### src/rtl/eth_reset_sequencer_if.sv
// ---------------------------------------------------------------------------
// eth_reset_sequencer_if
// Bundles the board-side inputs and the reset outputs of eth_reset_sequencer.
//   board_resetn_in  raw board reset, active-low, asynchronous
//   pll_locked       PLL lock, asynchronous
//   ch_rst_req_n     raw per-port reset buttons, active-low, asynchronous
//   phy_resetn       PHY hardware resets, active-low
//   mac_reset        MAC/fabric resets, active-high
//   sys_ready        global RUN with every port running
//   seq_state        global state: 00 HOLD, 01 POR, 10 SETTLE, 11 RUN
//   heartbeat        free-running heartbeat
// Modports: master = the sequencer, slave = the board/PLL side.
// ---------------------------------------------------------------------------
interface eth_reset_sequencer_if #(
    parameter int NUM_CH = 2
);
    logic              board_resetn_in;
    logic              pll_locked;
    logic [NUM_CH-1:0] ch_rst_req_n;
    logic [NUM_CH-1:0] phy_resetn;
    logic [NUM_CH-1:0] mac_reset;
    logic              sys_ready;
    logic [1:0]        seq_state;
    logic              heartbeat;

    modport master (
        input  board_resetn_in, pll_locked, ch_rst_req_n,
        output phy_resetn, mac_reset, sys_ready, seq_state, heartbeat
    );

    modport slave (
        output board_resetn_in, pll_locked, ch_rst_req_n,
        input  phy_resetn, mac_reset, sys_ready, seq_state, heartbeat
    );
endinterface

### src/rtl/eth_reset_sequencer.sv
// ---------------------------------------------------------------------------
// eth_reset_sequencer
// Board/PHY/MAC reset sequencer for multi-port TSE designs. Debounces the
// board reset and per-port request buttons, gates on PLL lock, then runs a
// PHY POR -> settle -> MAC release sequence. In RUN each port can be
// re-sequenced on its own by a falling edge of its request button.
// Ports:
//   clk    system clock (clk_50_max10)
//   reset  synchronous, active-high reset
//   bus    eth_reset_sequencer_if.master (board inputs, reset outputs)
// Optional feature macro: ETH_RST_STAGGER_EN -- port i leaves PHY reset
//   i*STAGGER_CYCLES after port 0 and the SETTLE count starts at the last
//   release. Undefined: all ports are released on the same edge.
// ---------------------------------------------------------------------------
module eth_reset_sequencer #(
    parameter int NUM_CH         = 2,
    parameter int DB_CYCLES      = 50000,
    parameter int POR_CYCLES     = 1048576,
    parameter int SETTLE_CYCLES  = 250000,
    parameter int PULSE_CYCLES   = 500000,
    parameter int STAGGER_CYCLES = 50000,
    parameter int HB_BIT         = 25
) (
    input  logic                 clk,
    input  logic                 reset,
    eth_reset_sequencer_if.master bus
);

`ifdef ETH_RST_STAGGER_EN
    localparam int STG_CYCLES = STAGGER_CYCLES;
`else
    // Stagger disabled: every port shares offset 0.
    localparam int STG_CYCLES = 0 * STAGGER_CYCLES;
`endif

    // SETTLE covers the staggered releases plus the settle time proper.
    localparam int SET_TOTAL = (NUM_CH - 1) * STG_CYCLES + SETTLE_CYCLES;
    localparam int GCNT_MAX  = (POR_CYCLES > SET_TOTAL) ? POR_CYCLES : SET_TOTAL;
    localparam int GCNT_W    = $clog2(GCNT_MAX + 1);
    localparam int CCNT_MAX  = (PULSE_CYCLES > SETTLE_CYCLES) ? PULSE_CYCLES : SETTLE_CYCLES;
    localparam int CCNT_W    = $clog2(CCNT_MAX + 1);
    localparam int DB_W      = $clog2(DB_CYCLES + 1);
    localparam int NUM_DB    = NUM_CH + 1;   // bit 0 board, bits 1.. requests

    localparam logic [GCNT_W-1:0] POR_LAST   = GCNT_W'(POR_CYCLES - 1);
    localparam logic [GCNT_W-1:0] SET_LAST   = GCNT_W'(SET_TOTAL - 1);
    localparam logic [CCNT_W-1:0] PULSE_LAST = CCNT_W'(PULSE_CYCLES - 1);
    localparam logic [CCNT_W-1:0] CSET_LAST  = CCNT_W'(SETTLE_CYCLES - 1);
    localparam logic [DB_W-1:0]   DB_LAST    = DB_W'(DB_CYCLES - 1);

    // Board resets idle asserted, buttons idle released.
    localparam logic [NUM_DB-1:0] SYNC_RST = {{NUM_CH{1'b1}}, 1'b0};

    localparam logic [1:0] ST_HOLD   = 2'b00;
    localparam logic [1:0] ST_POR    = 2'b01;
    localparam logic [1:0] ST_SETTLE = 2'b10;
    localparam logic [1:0] ST_RUN    = 2'b11;

    localparam logic [1:0] CH_RUN    = 2'b00;
    localparam logic [1:0] CH_PULSE  = 2'b01;
    localparam logic [1:0] CH_SETTLE = 2'b10;

    // ---------------- input synchronisers ----------------
    logic [NUM_DB-1:0] raw_in;
    logic [NUM_DB-1:0] meta_reg, sync_reg;
    logic              lock_meta_reg, lock_sync_reg;

    assign raw_in = {bus.ch_rst_req_n, bus.board_resetn_in};

    always_ff @(posedge clk) begin
        if (reset) begin
            meta_reg      <= SYNC_RST;
            sync_reg      <= SYNC_RST;
            lock_meta_reg <= 1'b0;
            lock_sync_reg <= 1'b0;
        end else begin
            meta_reg      <= raw_in;
            sync_reg      <= meta_reg;
            lock_meta_reg <= bus.pll_locked;
            lock_sync_reg <= lock_meta_reg;
        end
    end

    // ---------------- debouncers ----------------
    // The output only moves after DB_CYCLES consecutive samples that differ
    // from it; a single agreeing sample clears the count.
    logic [NUM_DB-1:0] db_vec;

    generate
        for (genvar gi = 0; gi < NUM_DB; gi++) begin : g_db
            logic [DB_W-1:0] db_cnt_reg;
            logic            db_bit_reg;

            always_ff @(posedge clk) begin
                if (reset) begin
                    db_cnt_reg <= '0;
                    db_bit_reg <= (gi != 0);
                end else if (sync_reg[gi] == db_bit_reg) begin
                    db_cnt_reg <= '0;
                end else if (db_cnt_reg == DB_LAST) begin
                    db_bit_reg <= sync_reg[gi];
                    db_cnt_reg <= '0;
                end else begin
                    db_cnt_reg <= db_cnt_reg + DB_W'(1);
                end
            end

            assign db_vec[gi] = db_bit_reg;
        end
    endgenerate

    // ---------------- global FSM ----------------
    logic [1:0]        state_reg, state_next;
    logic [GCNT_W-1:0] gcnt_reg, gcnt_next;
    logic              power_ok;

    assign power_ok = db_vec[0] & lock_sync_reg;

    always_comb begin
        state_next = state_reg;
        gcnt_next  = gcnt_reg;
        case (state_reg)
            ST_HOLD: begin
                gcnt_next = '0;
                if (power_ok) state_next = ST_POR;
            end
            ST_POR: begin
                if (gcnt_reg == POR_LAST) begin
                    state_next = ST_SETTLE;
                    gcnt_next  = '0;
                end else begin
                    gcnt_next = gcnt_reg + GCNT_W'(1);
                end
            end
            ST_SETTLE: begin
                if (gcnt_reg == SET_LAST) begin
                    state_next = ST_RUN;
                    gcnt_next  = '0;
                end else begin
                    gcnt_next = gcnt_reg + GCNT_W'(1);
                end
            end
            default: gcnt_next = '0;
        endcase
        // Losing board reset or lock aborts whatever is in flight.
        if (state_reg != ST_HOLD && !power_ok) begin
            state_next = ST_HOLD;
            gcnt_next  = '0;
        end
    end

    // ---------------- per-port FSMs and output registers ----------------
    logic [NUM_CH-1:0] ch_run_next;

    generate
        for (genvar gi = 0; gi < NUM_CH; gi++) begin : g_ch
            logic [1:0]        ch_state_reg, ch_state_next;
            logic [CCNT_W-1:0] ch_cnt_reg, ch_cnt_next;
            logic              prev_reg, phy_bit_reg, mac_bit_reg;
            logic              req_fall, g_release;

            assign req_fall = prev_reg & ~db_vec[gi + 1];

            // Global part of this port's PHY release; in SETTLE port gi is
            // released once the count reaches its stagger offset.
            assign g_release = (state_next == ST_RUN) ||
                               ((state_next == ST_SETTLE) &&
                                (int'(gcnt_next) >= gi * STG_CYCLES));

            always_comb begin
                ch_state_next = ch_state_reg;
                ch_cnt_next   = ch_cnt_reg;
                if (state_reg != ST_RUN || state_next != ST_RUN) begin
                    ch_state_next = CH_RUN;
                    ch_cnt_next   = '0;
                end else begin
                    case (ch_state_reg)
                        CH_RUN: begin
                            ch_cnt_next = '0;
                            if (req_fall) ch_state_next = CH_PULSE;
                        end
                        CH_PULSE: begin
                            if (ch_cnt_reg == PULSE_LAST) begin
                                ch_state_next = CH_SETTLE;
                                ch_cnt_next   = '0;
                            end else begin
                                ch_cnt_next = ch_cnt_reg + CCNT_W'(1);
                            end
                        end
                        CH_SETTLE: begin
                            if (ch_cnt_reg == CSET_LAST) begin
                                ch_state_next = CH_RUN;
                                ch_cnt_next   = '0;
                            end else begin
                                ch_cnt_next = ch_cnt_reg + CCNT_W'(1);
                            end
                        end
                        default: begin
                            ch_state_next = CH_RUN;
                            ch_cnt_next   = '0;
                        end
                    endcase
                end
            end

            always_ff @(posedge clk) begin
                if (reset) begin
                    ch_state_reg <= CH_RUN;
                    ch_cnt_reg   <= '0;
                    prev_reg     <= 1'b1;
                    phy_bit_reg  <= 1'b0;
                    mac_bit_reg  <= 1'b1;
                end else begin
                    ch_state_reg <= ch_state_next;
                    ch_cnt_reg   <= ch_cnt_next;
                    prev_reg     <= db_vec[gi + 1];
                    phy_bit_reg  <= g_release && (ch_state_next != CH_PULSE);
                    mac_bit_reg  <= (state_next != ST_RUN) || (ch_state_next != CH_RUN);
                end
            end

            assign ch_run_next[gi]   = (ch_state_next == CH_RUN);
            assign bus.phy_resetn[gi] = phy_bit_reg;
            assign bus.mac_reset[gi]  = mac_bit_reg;
        end
    endgenerate

    // ---------------- state, ready and heartbeat registers ----------------
    logic [HB_BIT:0] hb_cnt_reg;
    logic            sys_ready_reg;

    always_ff @(posedge clk) begin
        if (reset) begin
            state_reg     <= ST_HOLD;
            gcnt_reg      <= '0;
            sys_ready_reg <= 1'b0;
            hb_cnt_reg    <= '0;
        end else begin
            state_reg     <= state_next;
            gcnt_reg      <= gcnt_next;
            sys_ready_reg <= (state_next == ST_RUN) && (&ch_run_next);
            hb_cnt_reg    <= hb_cnt_reg + (HB_BIT + 1)'(1);
        end
    end

    assign bus.sys_ready = sys_ready_reg;
    assign bus.seq_state = state_reg;
    assign bus.heartbeat = hb_cnt_reg[HB_BIT];

endmodule
### src/flat_wrapper.sv
// flat-port wrapper written by rule: the top's interface ports become plain ports
module eth_reset_sequencer_flat 
#(
    parameter int NUM_CH         = 2,
    parameter int DB_CYCLES      = 50000,
    parameter int POR_CYCLES     = 1048576,
    parameter int SETTLE_CYCLES  = 250000,
    parameter int PULSE_CYCLES   = 500000,
    parameter int STAGGER_CYCLES = 50000,
    parameter int HB_BIT         = 25
)
  (clk, reset, bus_board_resetn_in, bus_pll_locked, bus_ch_rst_req_n, bus_phy_resetn, bus_mac_reset, bus_sys_ready, bus_seq_state, bus_heartbeat);
  eth_reset_sequencer_if #(.NUM_CH(NUM_CH)) bus_i ();
  input  logic clk;
  input  logic reset;
  input wire logic [$bits(bus_i.board_resetn_in)-1:0] bus_board_resetn_in;
  input wire logic [$bits(bus_i.pll_locked)-1:0] bus_pll_locked;
  input wire logic [$bits(bus_i.ch_rst_req_n)-1:0] bus_ch_rst_req_n;
  output wire logic [$bits(bus_i.phy_resetn)-1:0] bus_phy_resetn;
  output wire logic [$bits(bus_i.mac_reset)-1:0] bus_mac_reset;
  output wire logic [$bits(bus_i.sys_ready)-1:0] bus_sys_ready;
  output wire logic [$bits(bus_i.seq_state)-1:0] bus_seq_state;
  output wire logic [$bits(bus_i.heartbeat)-1:0] bus_heartbeat;
  assign bus_i.board_resetn_in = bus_board_resetn_in;
  assign bus_i.pll_locked = bus_pll_locked;
  assign bus_i.ch_rst_req_n = bus_ch_rst_req_n;
  assign bus_phy_resetn = bus_i.phy_resetn;
  assign bus_mac_reset = bus_i.mac_reset;
  assign bus_sys_ready = bus_i.sys_ready;
  assign bus_seq_state = bus_i.seq_state;
  assign bus_heartbeat = bus_i.heartbeat;
  eth_reset_sequencer #(.NUM_CH(NUM_CH), .DB_CYCLES(DB_CYCLES), .POR_CYCLES(POR_CYCLES), .SETTLE_CYCLES(SETTLE_CYCLES), .PULSE_CYCLES(PULSE_CYCLES), .STAGGER_CYCLES(STAGGER_CYCLES), .HB_BIT(HB_BIT)) u_core (.clk(clk), .reset(reset), .bus(bus_i));
endmodule
### config.mk
export PLATFORM = asap7
export DESIGN_NAME = eth_reset_sequencer_flat
export DESIGN_NICKNAME = d
export VERILOG_FILES = /design/src/rtl/eth_reset_sequencer_if.sv /design/src/rtl/eth_reset_sequencer.sv /design/src/flat_wrapper.sv
export SDC_FILE = /design/constraint.sdc
export NUM_CORES = 1
export LEC_CHECK = 0
export BUFFER_PORTS_ARGS = -buffer_cell BUFx2_ASAP7_75t_R
export CAP_MARGIN = 20
export CORE_UTILIZATION = 60
export CORNER = BC
export DETAILED_ROUTE_END_ITERATION = 7
export GPL_ROUTABILITY_DRIVEN = 0
export PLACE_DENSITY = 0.9
export SKIP_LAST_GASP = 1
export SYNTH_ARGS = -nofsm -noshare
export SYNTH_HDL_FRONTEND = slang
export SYNTH_SLANG_ARGS = --single-unit
### constraint.sdc
# times in ps, capacitances in fF
create_clock -name clk -period 580 [get_ports clk]
set_input_delay 174 -clock clk [delete_from_list [all_inputs] [get_ports clk]]
set_output_delay 174 -clock clk [all_outputs]
set_load 2 [all_outputs]
### asap7_excerpts/config.mk
# Some lines of asap7/config.mk
# The design's config.mk overrides what is set with ?=.
export DONT_USE_CELLS          = *x1p*_ASAP7* *xp*_ASAP7*
export DONT_USE_CELLS          += SDF* ICG*
export IO_PLACER_H             ?= M4
export IO_PLACER_V             ?= M5
export PLACE_DENSITY ?= 0.60
export MIN_ROUTING_LAYER       ?= M2
export MIN_CLK_ROUTING_LAYER   ?= M4
export MAX_ROUTING_LAYER       ?= M7
### asap7_excerpts/tech.lef
# Some lines of asap7/lef/asap7_tech_1x_201209.lef
LAYER M1
  TYPE ROUTING ;
  DIRECTION VERTICAL ;
  PITCH 0.036 ;
  WIDTH 0.018 ;
END M1
LAYER M2
  TYPE ROUTING ;
  DIRECTION HORIZONTAL ;
  WIDTH 0.018 ;
  PITCH 0.045 0.036 ;
END M2
LAYER M3
  TYPE ROUTING ;
  DIRECTION VERTICAL ;
  PITCH 0.036 ;
  WIDTH 0.018 ;
END M3
LAYER M4
  TYPE ROUTING ;
  DIRECTION HORIZONTAL ;
  PITCH 0.048 ;
  WIDTH 0.024 ;
END M4
LAYER M5
  TYPE ROUTING ;
  DIRECTION VERTICAL ;
  PITCH 0.048 ;
  WIDTH 0.024 ;
END M5
LAYER M6
  TYPE ROUTING ;
  DIRECTION HORIZONTAL ;
  PITCH 0.064 ;
  WIDTH 0.032 ;
END M6
LAYER M7
  TYPE ROUTING ;
  DIRECTION VERTICAL ;
  PITCH 0.064 ;
  WIDTH 0.032 ;
  TYPE ROUTING ;
  DIRECTION VERTICAL ;
END M7
# Some lines of asap7/lef/asap7sc7p5t_28_R_1x_220121a.lef
SITE asap7sc7p5t
  CLASS CORE ;
  SIZE 0.054 BY 0.270 ;
END asap7sc7p5t
### asap7_excerpts/setRC.tcl
# Some lines of asap7/setRC.tcl
# Resistance in kohm and capacitance in fF, per um of wire. Final timing uses extracted values instead.
set_layer_rc -layer M2 -resistance 4.62311E-02 -capacitance 1.84542E-01
set_layer_rc -layer M3 -resistance 3.63251E-02 -capacitance 1.53955E-01
set_layer_rc -layer M4 -resistance 2.03083E-02 -capacitance 1.89434E-01
set_layer_rc -layer M5 -resistance 1.93005E-02 -capacitance 1.71593E-01
set_layer_rc -layer M6 -resistance 1.18619E-02 -capacitance 1.76146E-01
set_layer_rc -layer M7 -resistance 1.25311E-02 -capacitance 1.47030E-01
set_wire_rc -signal -resistance 3.23151E-02 -capacitance 1.73323E-01
set_wire_rc -clock -resistance 5.13971E-02 -capacitance 1.44549E-01
### asap7_excerpts/cells.lib
/* An excerpt, not the whole library; the values are those that the flow read. It holds, for a
   selection of cell families, the type with the most total area after synthesis of run 1. It also
   covers part of the worst setup path after synthesis of run 1. Delay tables are given for some
   arcs of that path, cut to the rows and columns near its slews and loads. Where several tables fit
   an arc's edges, the slowest sets its delay; tables that set no delay on this path are left out.
   Units and nominal conditions, the same in each file, are given once. Other cells, attributes and
   tables are omitted. */
/* asap7/lib/NLDM/asap7sc7p5t_INVBUF_RVT_FF_nldm_220122.lib.gz */
library (asap7sc7p5t_INVBUF_RVT_FF_nldm_211120) {
  delay_model : table_lookup;
  capacitive_load_unit (1,ff);
  leakage_power_unit : "1pW";
  time_unit : "1ps";
  voltage_unit : "1V";
  nom_temperature : 0;
  nom_voltage : 0.77;
  operating_conditions (PVT_0P77V_0C) {
    process : 1;
    temperature : 0;
    voltage : 0.77;
  }
  lu_table_template (delay_template_7x7_x1) {
    variable_1 : input_net_transition;
    variable_2 : total_output_net_capacitance;
  }
  cell (BUFx2_ASAP7_75t_R) {
    area : 0.0729;
    pin (Y) {
      direction : output;
      function : "A";
      timing () {
        related_pin : "A";
        timing_sense : positive_unate;
        timing_type : combinational;
        cell_rise (delay_template_7x7_x1) {
          index_1 ("5, 10, 20, 40, 80");
          index_2 ("5.76, 11.52, 23.04");
          values ( \
            "19.2469, 27.0069, 42.2618", \
            "20.7855, 28.5441, 43.7948", \
            "23.4934, 31.2509, 46.5124", \
            "27.2907, 35.1222, 50.3904", \
            "32.3042, 40.0777, 55.4388" \
          );
        }
      }
    }
    pin (A) {
      direction : input;
      capacitance : 0.577042;
    }
  }
  cell (INVx1_ASAP7_75t_R) {
    area : 0.04374;
    pin (Y) {
      direction : output;
      function : "!A";
      timing () {
        related_pin : "A";
        timing_sense : negative_unate;
        timing_type : combinational;
        cell_rise (delay_template_7x7_x1) {
          index_1 ("5, 10");
          index_2 ("2.88, 5.76");
          values ( \
            "10.9386, 18.4988", \
            "12.5882, 20.1878" \
          );
        }
      }
    }
    pin (A) {
      direction : input;
      capacitance : 0.683716;
    }
  }
}
/* asap7/lib/NLDM/asap7sc7p5t_OA_RVT_FF_nldm_211120.lib.gz */
library (asap7sc7p5t_OA_RVT_FF_nldm_211120) {
  lu_table_template (delay_template_7x7_x1) {
    variable_1 : input_net_transition;
    variable_2 : total_output_net_capacitance;
  }
  cell (OA21x2_ASAP7_75t_R) {
    area : 0.10206;
    pin (Y) {
      direction : output;
      function : "(A1 * B) + (A2 * B)";
      timing () {
        related_pin : "B";
        timing_sense : positive_unate;
        timing_type : combinational;
        when : "(A1 * !A2)";
        cell_rise (delay_template_7x7_x1) {
          index_1 ("10, 20, 40");
          index_2 ("1.44, 2.88");
          values ( \
            "17.1387, 19.688", \
            "18.9316, 21.4773", \
            "21.713, 24.3251" \
          );
        }
      }
    }
    pin (A1) {
      direction : input;
      capacitance : 0.618357;
    }
    pin (A2) {
      direction : input;
      capacitance : 0.64849;
    }
    pin (B) {
      direction : input;
      capacitance : 0.636321;
    }
  }
}
/* asap7/lib/NLDM/asap7sc7p5t_SIMPLE_RVT_FF_nldm_211120.lib.gz */
library (asap7sc7p5t_SIMPLE_RVT_FF_nldm_250407) {
  lu_table_template (delay_template_7x7) {
    variable_1 : input_net_transition;
    variable_2 : total_output_net_capacitance;
  }
  cell (AND2x2_ASAP7_75t_R) {
    area : 0.08748;
    pin (Y) {
      direction : output;
      function : "(A * B)";
      timing () {
        related_pin : "A";
        timing_sense : positive_unate;
        timing_type : combinational;
        cell_rise (delay_template_7x7) {
          index_1 ("20, 40");
          index_2 ("2.88, 5.76");
          values ( \
            "19.9057, 24.2429", \
            "22.4671, 26.8813" \
          );
        }
      }
    }
    pin (A) {
      direction : input;
      capacitance : 0.565527;
    }
    pin (B) {
      direction : input;
      capacitance : 0.577011;
    }
  }
  cell (AND3x1_ASAP7_75t_R) {
    area : 0.08748;
    cell_leakage_power : 64.4823;
    leakage_power () {
      value : 64.4823;
    }
    pin (Y) {
      direction : output;
      function : "(A * B * C)";
      timing () {
        related_pin : "A";
        timing_sense : positive_unate;
        timing_type : combinational;
        cell_rise (delay_template_7x7) {
          index_1 ("10, 20, 40");
          index_2 ("0.72, 1.44, 2.88");
          values ( \
            "17.3127, 19.9042, 24.3472", \
            "19.8466, 22.4517, 26.9087", \
            "23.2598, 25.891, 30.4629" \
          );
        }
      }
    }
    pin (A) {
      direction : input;
      capacitance : 0.653322;
    }
    pin (B) {
      direction : input;
      capacitance : 0.612447;
    }
    pin (C) {
      direction : input;
      capacitance : 0.645417;
    }
  }
  cell (NAND2x1_ASAP7_75t_R) {
    area : 0.08748;
    cell_leakage_power : 73.0228;
    leakage_power () {
      value : 73.0228;
    }
    pin (Y) {
      direction : output;
      function : "(!A) + (!B)";
    }
    pin (A) {
      direction : input;
      capacitance : 1.07898;
    }
    pin (B) {
      direction : input;
      capacitance : 1.08055;
    }
  }
  cell (OR3x1_ASAP7_75t_R) {
    area : 0.08748;
    cell_leakage_power : 72.8067;
    leakage_power () {
      value : 72.8067;
    }
    pin (Y) {
      direction : output;
      function : "(A) + (B) + (C)";
    }
    pin (A) {
      direction : input;
      capacitance : 0.653695;
    }
    pin (B) {
      direction : input;
      capacitance : 0.613187;
    }
    pin (C) {
      direction : input;
      capacitance : 0.646268;
    }
  }
}
/* asap7/lib/NLDM/asap7sc7p5t_SEQ_RVT_FF_nldm_220123.lib */
library (asap7sc7p5t_SEQ_RVT_FF_nldm_220123) {
  cell (DFFHQNx1_ASAP7_75t_R) {
    area : 0.2916;
    leakage_power () {
      value : 150.698;
    }
    pin (QN) {
      direction : output;
      function : "IQN";
    }
    pin (CLK) {
      direction : input;
      capacitance : 0.52201;
    }
    pin (D) {
      direction : input;
      capacitance : 0.62135;
    }
    ff (IQN,IQNN) {
      clocked_on : "CLK";
      next_state : "!D";
    }
  }
}
# --- Cells and area after synthesis of run 1, for the excerpt's cell types ---
synth_cells_by_type:
  columns: ["lib_cell", "count", "total_area_um2"]
  rows:
  - ["DFFHQNx1", 157, 45.781]
  - ["AND3x1", 97, 8.486]
  - ["NAND2x1", 87, 7.611]
  - ["OR3x1", 53, 4.636]
  - ["AND2x2", 42, 3.674]
  - ["INVx1", 39, 1.706]
  - ["BUFx2", 23, 1.677]
  - ["OA21x2", 5, 0.510]
  - ["types not in the excerpt (18)", 210, 24.509]
  - ["all cells", 713, 98.590]

# --- Cell delays on the worst setup path before layout of run 1 ---
# OpenSTA, ideal clock, no wires.
synth_path_start:
  kind: "input port to flip-flop"
  input_arrival_ps: 174.0
synth_arcs:
  columns: ["lib_cell", "arc", "edges", "input_transition_ps", "fanout", "load_fF", "cell_delay_ps"]
  rows:
  - ["INVx1", "A -> Y", "fall -> rise", 0.0, 8, 4.32, 13.1]
  - ["AND2x2", "A -> Y", "rise -> rise", 26.9, 5, 3.16, 21.2]
  - ["OA21x2", "B -> Y", "rise -> rise", 14.1, 1, 0.58, 16.3]
  - ["BUFx2", "A -> Y", "rise -> rise", 6.3, 10, 6.33, 20.4]
  - ["BUFx2", "A -> Y", "rise -> rise", 21.6, 10, 6.01, 24.1]
  - ["AND3x1", "A -> Y", "rise -> rise", 20.9, 1, 0.62, 19.6]
synth_path_end:
  arrival_time_ps: 288.8
  required_time_ps: 564.7
  setup_slack_ps: 275.9

==> out/summary.md, run 1 <==
## Yosys
- **async set-reset flop share out of synthesis** 0%
- **gate count of the mapped netlist** 713
- **synthesized netlist net count** 719
- **share of the yosys chip area belonging to registers** 46.4%
- **leading cell type by number of instances after synthesis** DFFHQNx1
- **mean post-synth cell area** 0.138 µm²
- **Post-synth top cells** DFFHQNx1 (157), AND3x1 (97), NAND2x1 (87)
- **number of distinct library cell variants in the gate-level netlist after synthesis** 26
- **fraction of the mapped netlist area in compound gates** 8.47%
- **Post-Synthesis Cell Area** 98.6 µm²
- **most used flip-flop cell after synthesis** DFFHQNx1
- **simple-gate portion of the synthesized area** 36.6%
- **largest family of logic cells by synthesized area** simple AND/OR/NAND/NOR gates
- **fraction of the mapped netlist area in adder cells** 0%
- **top post-synthesis cells by area** DFFHQNx1 (46%), AND3x1 (8.6%), NAND2x1 (7.7%)
- **xor and xnor area share after synthesis** 4.72%
- **share of the synthesized area in the top cell type** 46.4%
- **flops & latches, synth** 157
- **Synth warnings** 1
- **cell type with the largest total area after synthesis** DFFHQNx1

## Worst hold path
- **type of the tightest min-delay check** flip-flop to flip-flop
- **sink of the worst hold path** u_core.sync_reg[1]
- **hold path depth** 1
- **worst min-delay path startpoint** u_core.meta_reg[1]

## STA
- **shortest period the worst path allows** 328 ps
- **Hold WS** 29.0 ps
- **post-route fraction of the period consumed by the critical path** 56.6%
- **Worst-Margin Slew** 104 ps
- **fin. max-slew vios** 0
- **relative slew slack** 67.6%
- **setup repair after global routing missed its margin** no
- **worst setup skew after layout** 5.07 ps
- **Post-Route Setup TNS** 0 ps
- **maximum clock rate** 3.05 GHz
- **final hold violations** 0
- **Final Setup Violations** 0

## Final layout
- **Total Nets Final** 726
- **share of post-route cells with drive strength above 1** 23.5%
- **share of the core filled with cells in the final layout** 65.9%
- **area added between synthesis and finish** 8.12%
- **Ant. Diodes** 0
- **number of flip-flops under the largest register name** 48

## CTS
- **count of H-tree levels built during CTS** 4
- **CTS tree** done
- **clock buffer depth** 2
- **post-CTS setup buffers** 0
- **CTS clock-pin slew for the worst setup and hold paths** 13 ps
- **cts bufs inserted** 17
- **post-CTS resize count** 0
- **# hold bufs at CTS** 0
- **master cell of the clock root buffer** BUFx4
- **number of sinks driven by the clock tree** 157
- **clock insertion delay at the later pin of the skew report** 64 ps

## Global route
- **gr usage total** 8.77%
- **overall overflow remaining after global route** 0
- **via count of the first global-routing pass** 5751
- **wire length of the first global-routing pass** 2530 µm
- **largest net degree at the start of global routing** 35

## Setup path
- **Worst Path Class, Setup** flip-flop to primary output
- **largest fanout on the critical path** 5
- **worst reg-to-reg path cell count** 5
- **element type at the critical path start** flip-flop
- **Crit Reg-Reg Startpoint** u_core.gcnt_reg[0]
- **setup slack of the worst register-to-register path** 285 ps
- **terminus of the critical flop-to-flop path** u_core.gcnt_reg[17]
- **data required time of the worst path** 406 ps
- **category of the worst setup path capture point** primary output
- **Worst EP arrival** 154 ps

## Floorplan
- **Core Area** 162 µm²
- **Vert. Die Dim** 14.8 µm
- **floorplan row count** 47
- **ports placed on the boundary** 14
- **floorplan die area** 220 µm²
- **floorplan die width** 14.8 µm
- **starting density of the core** 61.0%

## Power
- **ratio of total power to cell area** 8170 nW/µm²
- **worst vdd ir** 2810 µV
- **static leakage power** 65.1 nW
- **post-layout power** 0.871 mW

## Detailed routing
- **drt initial violations** 144
- **via-per-instance ratio** 7.38
- **via total after detailed routing** 6106
- **drt first pass iters** 4
- **number of remaining DRC errors** 0
- **routed wire length per instance** 1.77 µm
- **Total Wirelength** 1470 µm
- **number of routed nets with antenna violations** 0

## Outcome
- **run status** finished clean

## Placement
- **Port-buffer cells** 13
- **DP Wirelength** 1010 µm

## Flow run
- **number of violations of the max-capacitance limit** 0

## metrics by stage
stage	area, µm²	setup slack [ps]	instances
global placement	100	216	795
CTS	107	251	827
detailed placement	100	211	795
finish	107	252	827
global route	107	246	827
floorplan	98.6	276	713
## critical path: stages, from the launching register on
cell and delay (ps):
DFFHQNx1 50, INVx1 20, BUFx2 20
## power breakdown
group	leakage (nW)	internal (mW)	switching, mW	total, mW
Sequential	25.5	0.410	0.00190	0.412
Clock	5.93	0.290	0.160	0.450
Combinational	33.7	0.00386	0.00437	0.00826
Total	65.1	0.704	0.166	0.871
## metal layers
layer	track usage (%)	wire length (µm)	vias to the layer above
M1	-	-	2494
M6	0	0	0
M7	0	0	-
M3	17.9	767	234
M4	2.54	88	31
M2	19.7	585	3347
M5	2.64	26	0
## cells in the final DEF (no fill, tap or decap), types with 2 or more instances in the layout
cell | netlist | final
AOI211x1 | 2 | 2
NAND2x1 | 87 | 87
AND2x2 | 42 | 42
DFFHQNx1 | 157 | 157
BUFx10 | 0 | 16
AND4x1 | 7 | 7
AO21x1 | 5 | 5
NAND3x1 | 3 | 3
OR4x1 | 39 | 39
OAI21x1 | 35 | 35
BUFx24 | 0 | 4
BUFx2 | 23 | 15
OR2x2 | 33 | 33
XNOR2x2 | 8 | 8
AND3x1 | 97 | 97
XOR2x2 | 21 | 21
OR3x1 | 53 | 53
NOR3x1 | 3 | 3
NOR2x1 | 10 | 10
OA31x2 | 4 | 4
OR5x1 | 19 | 19
BUFx4f | 0 | 4
OA21x2 | 5 | 5
AOI21x1 | 4 | 4
INVx3 | 0 | 3
INVx1 | 39 | 39
OA211x2 | 13 | 13
## final cells by class
| cell class | count | area, µm² |
|---|---|---|
| Clock inverter | 4 | 0.321 |
| Inverter | 39 | 1.71 |
| Tap cell | 94 | 2.74 |
| Clock buffer | 28 | 5.96 |
| Multi-Input combinational cell | 491 | 49.0 |
| Sequential cell | 157 | 45.8 |
| Timing Repair Buffer | 14 | 1.04 |
| Fill cell | 703 | 55.1 |
## worst max-delay path by stage
stage                            start                            end  slack (ps)  cells after the start
2_1_floorplan                    reset  u_core.g_ch[1].ch_cnt_reg[13]         276                      6
3_3_place_gp                     reset            u_core.gcnt_reg[19]         216                      6
3_5_place_dp                     reset            u_core.gcnt_reg[19]         211                      6
4_1_cts        u_core.bus.seq_state[1]               bus_seq_state[1]         251                      2
5_1_grt        u_core.bus.seq_state[1]               bus_seq_state[1]         246                      2
6_report       u_core.bus.seq_state[1]               bus_seq_state[1]         252                      2
## cell families after synthesis
kind of cell / after synthesis
simple gates: 393
flops: 157
compound gates: 69
buf+inv: 65
xor+xnor: 29
(Power assumes the default switching activity.)
==> inputs of run 2 (changes only) <==
clock period = 320 ps   (was 580 ps; I/O delays follow)
==> run 2 against run 1 <==
Compared with the run above: flip-flop and latch count unchanged; die area unchanged; total power up 73%; critical path type is now flip-flop to flip-flop; largest cell class unchanged.
==> out/summary.md, run 2 (synthesized netlist as in run 1, its figures left out) <==
## Final layout
- **most common library cell in the layout ignoring fill and taps** DFFHQNx1
- **area added between synthesis and finish** 7.59%
- **top library cells by usage in the layout, fill and taps aside** DFFHQNx1 (157), AND3x1 (97), NAND2x1 (87)
- **share of post-route cells with drive strength above 1** 23.4%, -0.10 points
- **post-route design area** 106 µm², -0.49%
- **count of filler cells inserted in the layout** 706, +0.43%
- **Total Nets Final** 728, +0.28%
- **number of flip-flops under the largest register name** 48, unchanged
- **Ant. Diodes** 0, unchanged

## Floorplan
- **Core Area** 162 µm², unchanged
- **floorplan row count** 47, unchanged
- **Vert. Die Dim** 14.8 µm, unchanged
- **starting density of the core** 61.0%, unchanged
- **floorplan die width** 14.8 µm, unchanged
- **floorplan die area** 220 µm², unchanged
- **ports placed on the boundary** 14, unchanged

## Power
- **internal power consumption** 1.23 mW, +74%
- **Comb power frac** 1.0%, about the same
- **Sw Ratio** 18.7%, -0.35 points
- **Flop pwr share** 49.6%, +2.3 points
- **static leakage power** 64.6 nW, -0.78%
- **ratio of total power to cell area** 14200 nW/µm², +74%
- **worst vdd ir** 4690 µV, +67%
- **switching power total** 0.283 mW, +70%
- **clock network fraction of total power** 49.4%, -2.3 points

## Setup path
- **element type at the critical path start** flip-flop
- **Worst Path Class, Setup** flip-flop to flip-flop
- **series of cell instances along the critical path** OR5x1, OR4x1, OR3x1, AO32x1, BUFx3, AND2x2
- **slowest stage cell on the critical path** DFFHQNx1
- **Worst EP arrival** 328 ps, +174 ps
- **data required time of the worst path** 378 ps, -28 ps
- **category of the worst setup path capture point** flip-flop
- **largest fanout on the critical path** 13, +8
- **CP Buf/Inv Count** 1, -1
- **cell family contributing the most delay on the critical path** simple AND/OR/NAND/NOR gates
- **Crit path largest cell delay** 50 ps, about the same

## STA
- **smallest setup slack after layout** 50.0 ps, -202 ps
- **Worst-Margin Slew** 83.3 ps, -20.4 ps
- **shortest period the worst path allows** 270 ps
- **fin. max-slew vios** 0, unchanged
- **worst setup skew after layout** 3.61 ps, -1.46 ps
- **maximum clock rate** 3.70 GHz
- **Final Setup Violations** 0, unchanged
- **Post-Route Setup TNS** 0 ps, unchanged
- **post-route fraction of the period consumed by the critical path** 84.4%
- **Hold WS** 30.9 ps, +1.95 ps
- **relative slew slack** 74.0%, +6.4 points
- **final hold violations** 0, unchanged
- **setup repair after global routing missed its margin** no

## CTS
- **master cell of the clock root buffer** BUFx4
- **post-CTS resize count** 0, unchanged
- **CTS tree** done
- **number of sinks driven by the clock tree** 157, unchanged
- **cts bufs inserted** 17, unchanged
- **clock buffer depth** 2, unchanged
- **CTS clock-pin slew for the worst setup and hold paths** 11 ps, about the same
- **clock insertion delay at the later pin of the skew report** 62 ps, -2 ps
- **post-CTS setup buffers** 0, unchanged
- **count of H-tree levels built during CTS** 4, unchanged
- **# hold bufs at CTS** 0, unchanged

## Global route
- **gr usage total** 8.42%, -0.35 points
- **overall overflow remaining after global route** 0, unchanged
- **largest net degree at the start of global routing** 35, unchanged
- **via count of the first global-routing pass** 5772, +0.37%
- **wire length of the first global-routing pass** 2440 µm, -3.2%

## Placement
- **DP Wirelength** 1020 µm, +0.64%
- **Port-buffer cells** 13, unchanged
- **Placed Instance Area** 100 µm², +0.17%
- **Setup WS pre-CTS** 51.8 ps, -159 ps

## Detailed routing
- **via-per-instance ratio** 7.24, -1.9%
- **Routed M2 length** 555 µm, -5.1%
- **number of remaining DRC errors** 0, unchanged
- **via total after detailed routing** 5982, -2.0%
- **routed length on M3** 762 µm, -0.65%
- **drt first pass iters** 6, +2
- **M4 wirelength from detailed routing** 79 µm, -10%
- **drt initial violations** 113, -22%
- **Total Wirelength** 1420 µm, -3.3%
- **number of routed nets with antenna violations** 0, unchanged
- **routed wire length per instance** 1.72 µm, -3.2%

## Worst hold path
- **type of the tightest min-delay check** flip-flop to flip-flop

## Outcome
- **run status** finished clean

## Flow run
- **number of violations of the max-capacitance limit** 0, unchanged

run 2: cell count changes in the layout (fill, tap and decap cells not counted):
cell,delta
BUFx12,+2
BUFx24,-2
BUFx3,+2
BUFx4f,-1
INVx3,-1
INVx5,-1
run 2: layout make-up:
cell class | count | area (µm²) | area share (%)
clock inverters | 2 | 0.146 | 0.137
flip-flops and latches | 157 | 45.8 | 43.2
inverters | 39 | 1.71 | 1.61
multi-input cells | 491 | 49.0 | 46.2
well taps | 94 | 2.74 | 2.58
repair buffers | 16 | 1.21 | 1.14
clock buffers | 27 | 5.44 | 5.13
run 2: per-layer routing:
layer / part of all wire (%) / global-route usage, %
M6: 0 / 0
M2: 39 / 18.0
M5: 1.6 / 2.10
M3: 54 / 18.0
M7: 0 / 0
M4: 5.6 / 2.68
run 2: path summary, 6_finish.rpt:
| path | start | end | slack, ps | cells after the start |
|---|---|---|---|---|
| hold reg to reg | u_core.meta_reg[2] | u_core.sync_reg[2] | 31 | 1 |
| hold / removal | u_core.meta_reg[2] | u_core.sync_reg[2] | 31 | 1 |
| setup reg to reg | u_core.gcnt_reg[0] | u_core.gcnt_reg[1] | 50 | 6 |
| setup / recovery | u_core.gcnt_reg[0] | u_core.gcnt_reg[1] | 50 | 6 |
run 2: power by group through the flow:
stage          Combinational [mW]  Sequential, mW  Clock, mW
2_1_floorplan              0.0129           0.770          0
3_3_place_gp               0.0150           0.771          0
3_5_place_dp               0.0152           0.771          0
4_1_cts                    0.0152           0.748      0.751
5_1_grt                    0.0159           0.747      0.773
6_report                   0.0152           0.748      0.745
run 2: per-stage QoR:
| stage | std cells | util [%] | power (mW) |
|---|---|---|---|
| 2_1_floorplan | 713 | - | 0.783 |
| 3_5_place_dp | 797 | 62.1 | 0.786 |
| 4_1_cts | 826 | 65.6 | 1.51 |
| 5_1_grt | 826 | 65.6 | 1.54 |
| 6_report | 826 | 65.6 | 1.51 |
| 3_3_place_gp | 797 | 62.1 | 0.786 |
==> inputs of run 3 (changes only) <==
clock period = 270 ps   (was 320 ps; I/O delays follow)
==> run 3 against run 2 <==
Compared with the run above: register-to-register slack worse by 36 ps; worst hold slack got worse by 3.4 ps; cell count grew 0.85%; first-iteration DRC count down 20%; critical path depth is the same; cell area is 0.63% higher; sequential power rose by 18%; core utilization grew 0.41 points; global-route usage increased by 0.35 points; total power increased by 19%; count of clock-buffer cells in the layout down 1; clock power rose by 19%.
==> out/summary.md, run 3 (synthesized netlist as in run 1, its figures left out) <==
## Detailed routing
- **number of routed nets with antenna violations** 0, unchanged
- **drt first pass iters** 4, -2
- **Total Wirelength** 1480 µm, +4.1%
- **via-per-instance ratio** 7.30, +0.80%
- **via total after detailed routing** 6081, +1.7%
- **number of remaining DRC errors** 0, unchanged
- **routed wire length per instance** 1.77 µm, +3.2%
- **drt initial violations** 90, -20%

## Placement
- **DP Wirelength** 1040 µm, +2.7%
- **placed insts** 805, +1.0%
- **Setup WS pre-CTS** 17.3 ps, -34.5 ps
- **Port-buffer cells** 13, unchanged

## Power
- **static leakage power** 65.8 nW, +1.9%
- **ratio of total power to cell area** 16800 nW/µm², +18%
- **worst vdd ir** 6240 µV, +33%

## Final layout
- **share of the core filled with cells in the final layout** 66.0%, +0.41 points
- **area added between synthesis and finish** 8.27%
- **Total Nets Final** 736, +1.1%
- **non-filler cells, final** 833, +0.85%
- **share of post-route cells with drive strength above 1** 24.1%, +0.73 points
- **count of filler cells inserted in the layout** 743, +5.2%
- **most common library cell in the layout ignoring fill and taps** DFFHQNx1
- **number of flip-flops under the largest register name** 48, unchanged
- **Ant. Diodes** 0, unchanged
- **top library cells by usage in the layout, fill and taps aside** DFFHQNx1 (157), AND3x1 (97), NAND2x1 (87)

## CTS
- **cts bufs inserted** 17, unchanged
- **post-CTS resize count** 0, unchanged
- **post-CTS setup buffers** 0, unchanged
- **clock buffer depth** 2, unchanged
- **clock insertion delay at the later pin of the skew report** 67 ps, +6 ps
- **CTS clock-pin slew for the worst setup and hold paths** 13 ps, +2 ps
- **CTS tree** done
- **number of sinks driven by the clock tree** 157, unchanged
- **# hold bufs at CTS** 0, unchanged
- **count of H-tree levels built during CTS** 4, unchanged
- **master cell of the clock root buffer** BUFx4

## Global route
- **gr usage total** 8.77%, +0.35 points
- **via count of the first global-routing pass** 5858, +1.5%
- **largest net degree at the start of global routing** 35, unchanged
- **overall overflow remaining after global route** 0, unchanged
- **wire length of the first global-routing pass** 2540 µm, +4.0%

## STA
- **maximum clock rate** 3.91 GHz, +5.4%
- **Worst-Margin Slew** 83.0 ps, -0.325 ps
- **Post-Route Setup TNS** 0 ps, unchanged
- **worst setup skew after layout** 9.82 ps, +6.21 ps
- **relative slew slack** 74.1%, +0.10 points
- **post-route fraction of the period consumed by the critical path** 94.8%, +10 points
- **setup repair after global routing missed its margin** no
- **smallest setup slack after layout** 14.0 ps, -36.1 ps
- **Hold WS** 27.5 ps, -3.42 ps
- **Final Setup Violations** 0, unchanged
- **shortest period the worst path allows** 256 ps, -13.9 ps
- **fin. max-slew vios** 0, unchanged
- **final hold violations** 0, unchanged

## Setup path
- **category of the worst setup path capture point** flip-flop
- **Worst Path Class, Setup** flip-flop to flip-flop
- **largest fanout on the critical path** 12, -1
- **element type at the critical path start** flip-flop
- **worst reg-to-reg path cell count** 6, unchanged
- **data required time of the worst path** 329 ps, -50 ps
- **Worst EP arrival** 315 ps, -14 ps

## Floorplan
- **floorplan die width** 14.8 µm, unchanged
- **ports placed on the boundary** 14, unchanged
- **Vert. Die Dim** 14.8 µm, unchanged
- **starting density of the core** 61.0%, unchanged
- **floorplan die area** 220 µm², unchanged
- **floorplan row count** 47, unchanged
- **Core Area** 162 µm², unchanged

## Outcome
- **run status** finished clean

## Worst hold path
- **type of the tightest min-delay check** primary input to flip-flop
- **hold path depth** 2, +1

## Flow run
- **number of violations of the max-capacitance limit** 0, unchanged

-- run 3: cell count changes in the layout (fill, tap and decap cells not counted) --
cell / delta
BUFx2: -2
BUFx3: +8
BUFx4f: +1
-- run 3: critical path, stage by stage, from the launching register on --
cell and delay [ps]:
DFFHQNx1 49, OR4x1 37, OR5x1 33, OR5x1 39, AO32x1 46, BUFx3 27
AND2x2 16
-- run 3: layout make-up --
cell class | instances | area, µm² | area share, %
Multi-Input combinational cell | 491 | 49.0 | 46.0
Sequential cell | 157 | 45.8 | 42.9
Tap cell | 94 | 2.74 | 2.57
Timing Repair Buffer | 24 | 1.91 | 1.79
Clock buffer | 26 | 5.41 | 5.07
Clock inverter | 2 | 0.146 | 0.137
Inverter | 39 | 1.71 | 1.60
-- run 3: layer usage --
metal	wire (µm)	part of all wire, %	track usage (%)	vias to the layer above
M7	0	0	0	-
M6	0	0	0	0
M5	24	1.6	2.14	0
M4	93	6.3	2.55	30
M3	782	53	18.8	251
M2	577	39	19.1	3290
M1	-	-	-	2510
-- run 3: path summary, 6_finish.rpt --
path,slack [ps],startpoint,to
worst max-delay path,14,u_core.gcnt_reg[1],u_core.gcnt_reg[0]
worst min-delay path,28,bus_ch_rst_req_n[1],u_core.meta_reg[2]
worst max register to register,14,u_core.gcnt_reg[1],u_core.gcnt_reg[0]
worst min register to register,30,u_core.meta_reg[1],u_core.sync_reg[1]
-- run 3: power by group --
group,total [mW],internal (mW),switching (mW)
logic,0.0181,0.00866,0.00941
clock network,0.889,0.563,0.326
registers,0.886,0.882,0.00410
total,1.79,1.45,0.339
-- run 3: stage by stage --
| stage | power (mW) | area, µm² |
|---|---|---|
| 6_report | 1.79 | 107 |
| 5_1_grt | 1.82 | 107 |
| 4_1_cts | 1.80 | 107 |
| 3_5_place_dp | 0.931 | 101 |
| 3_3_place_gp | 0.931 | 101 |
| 2_1_floorplan | 0.928 | 98.6 |
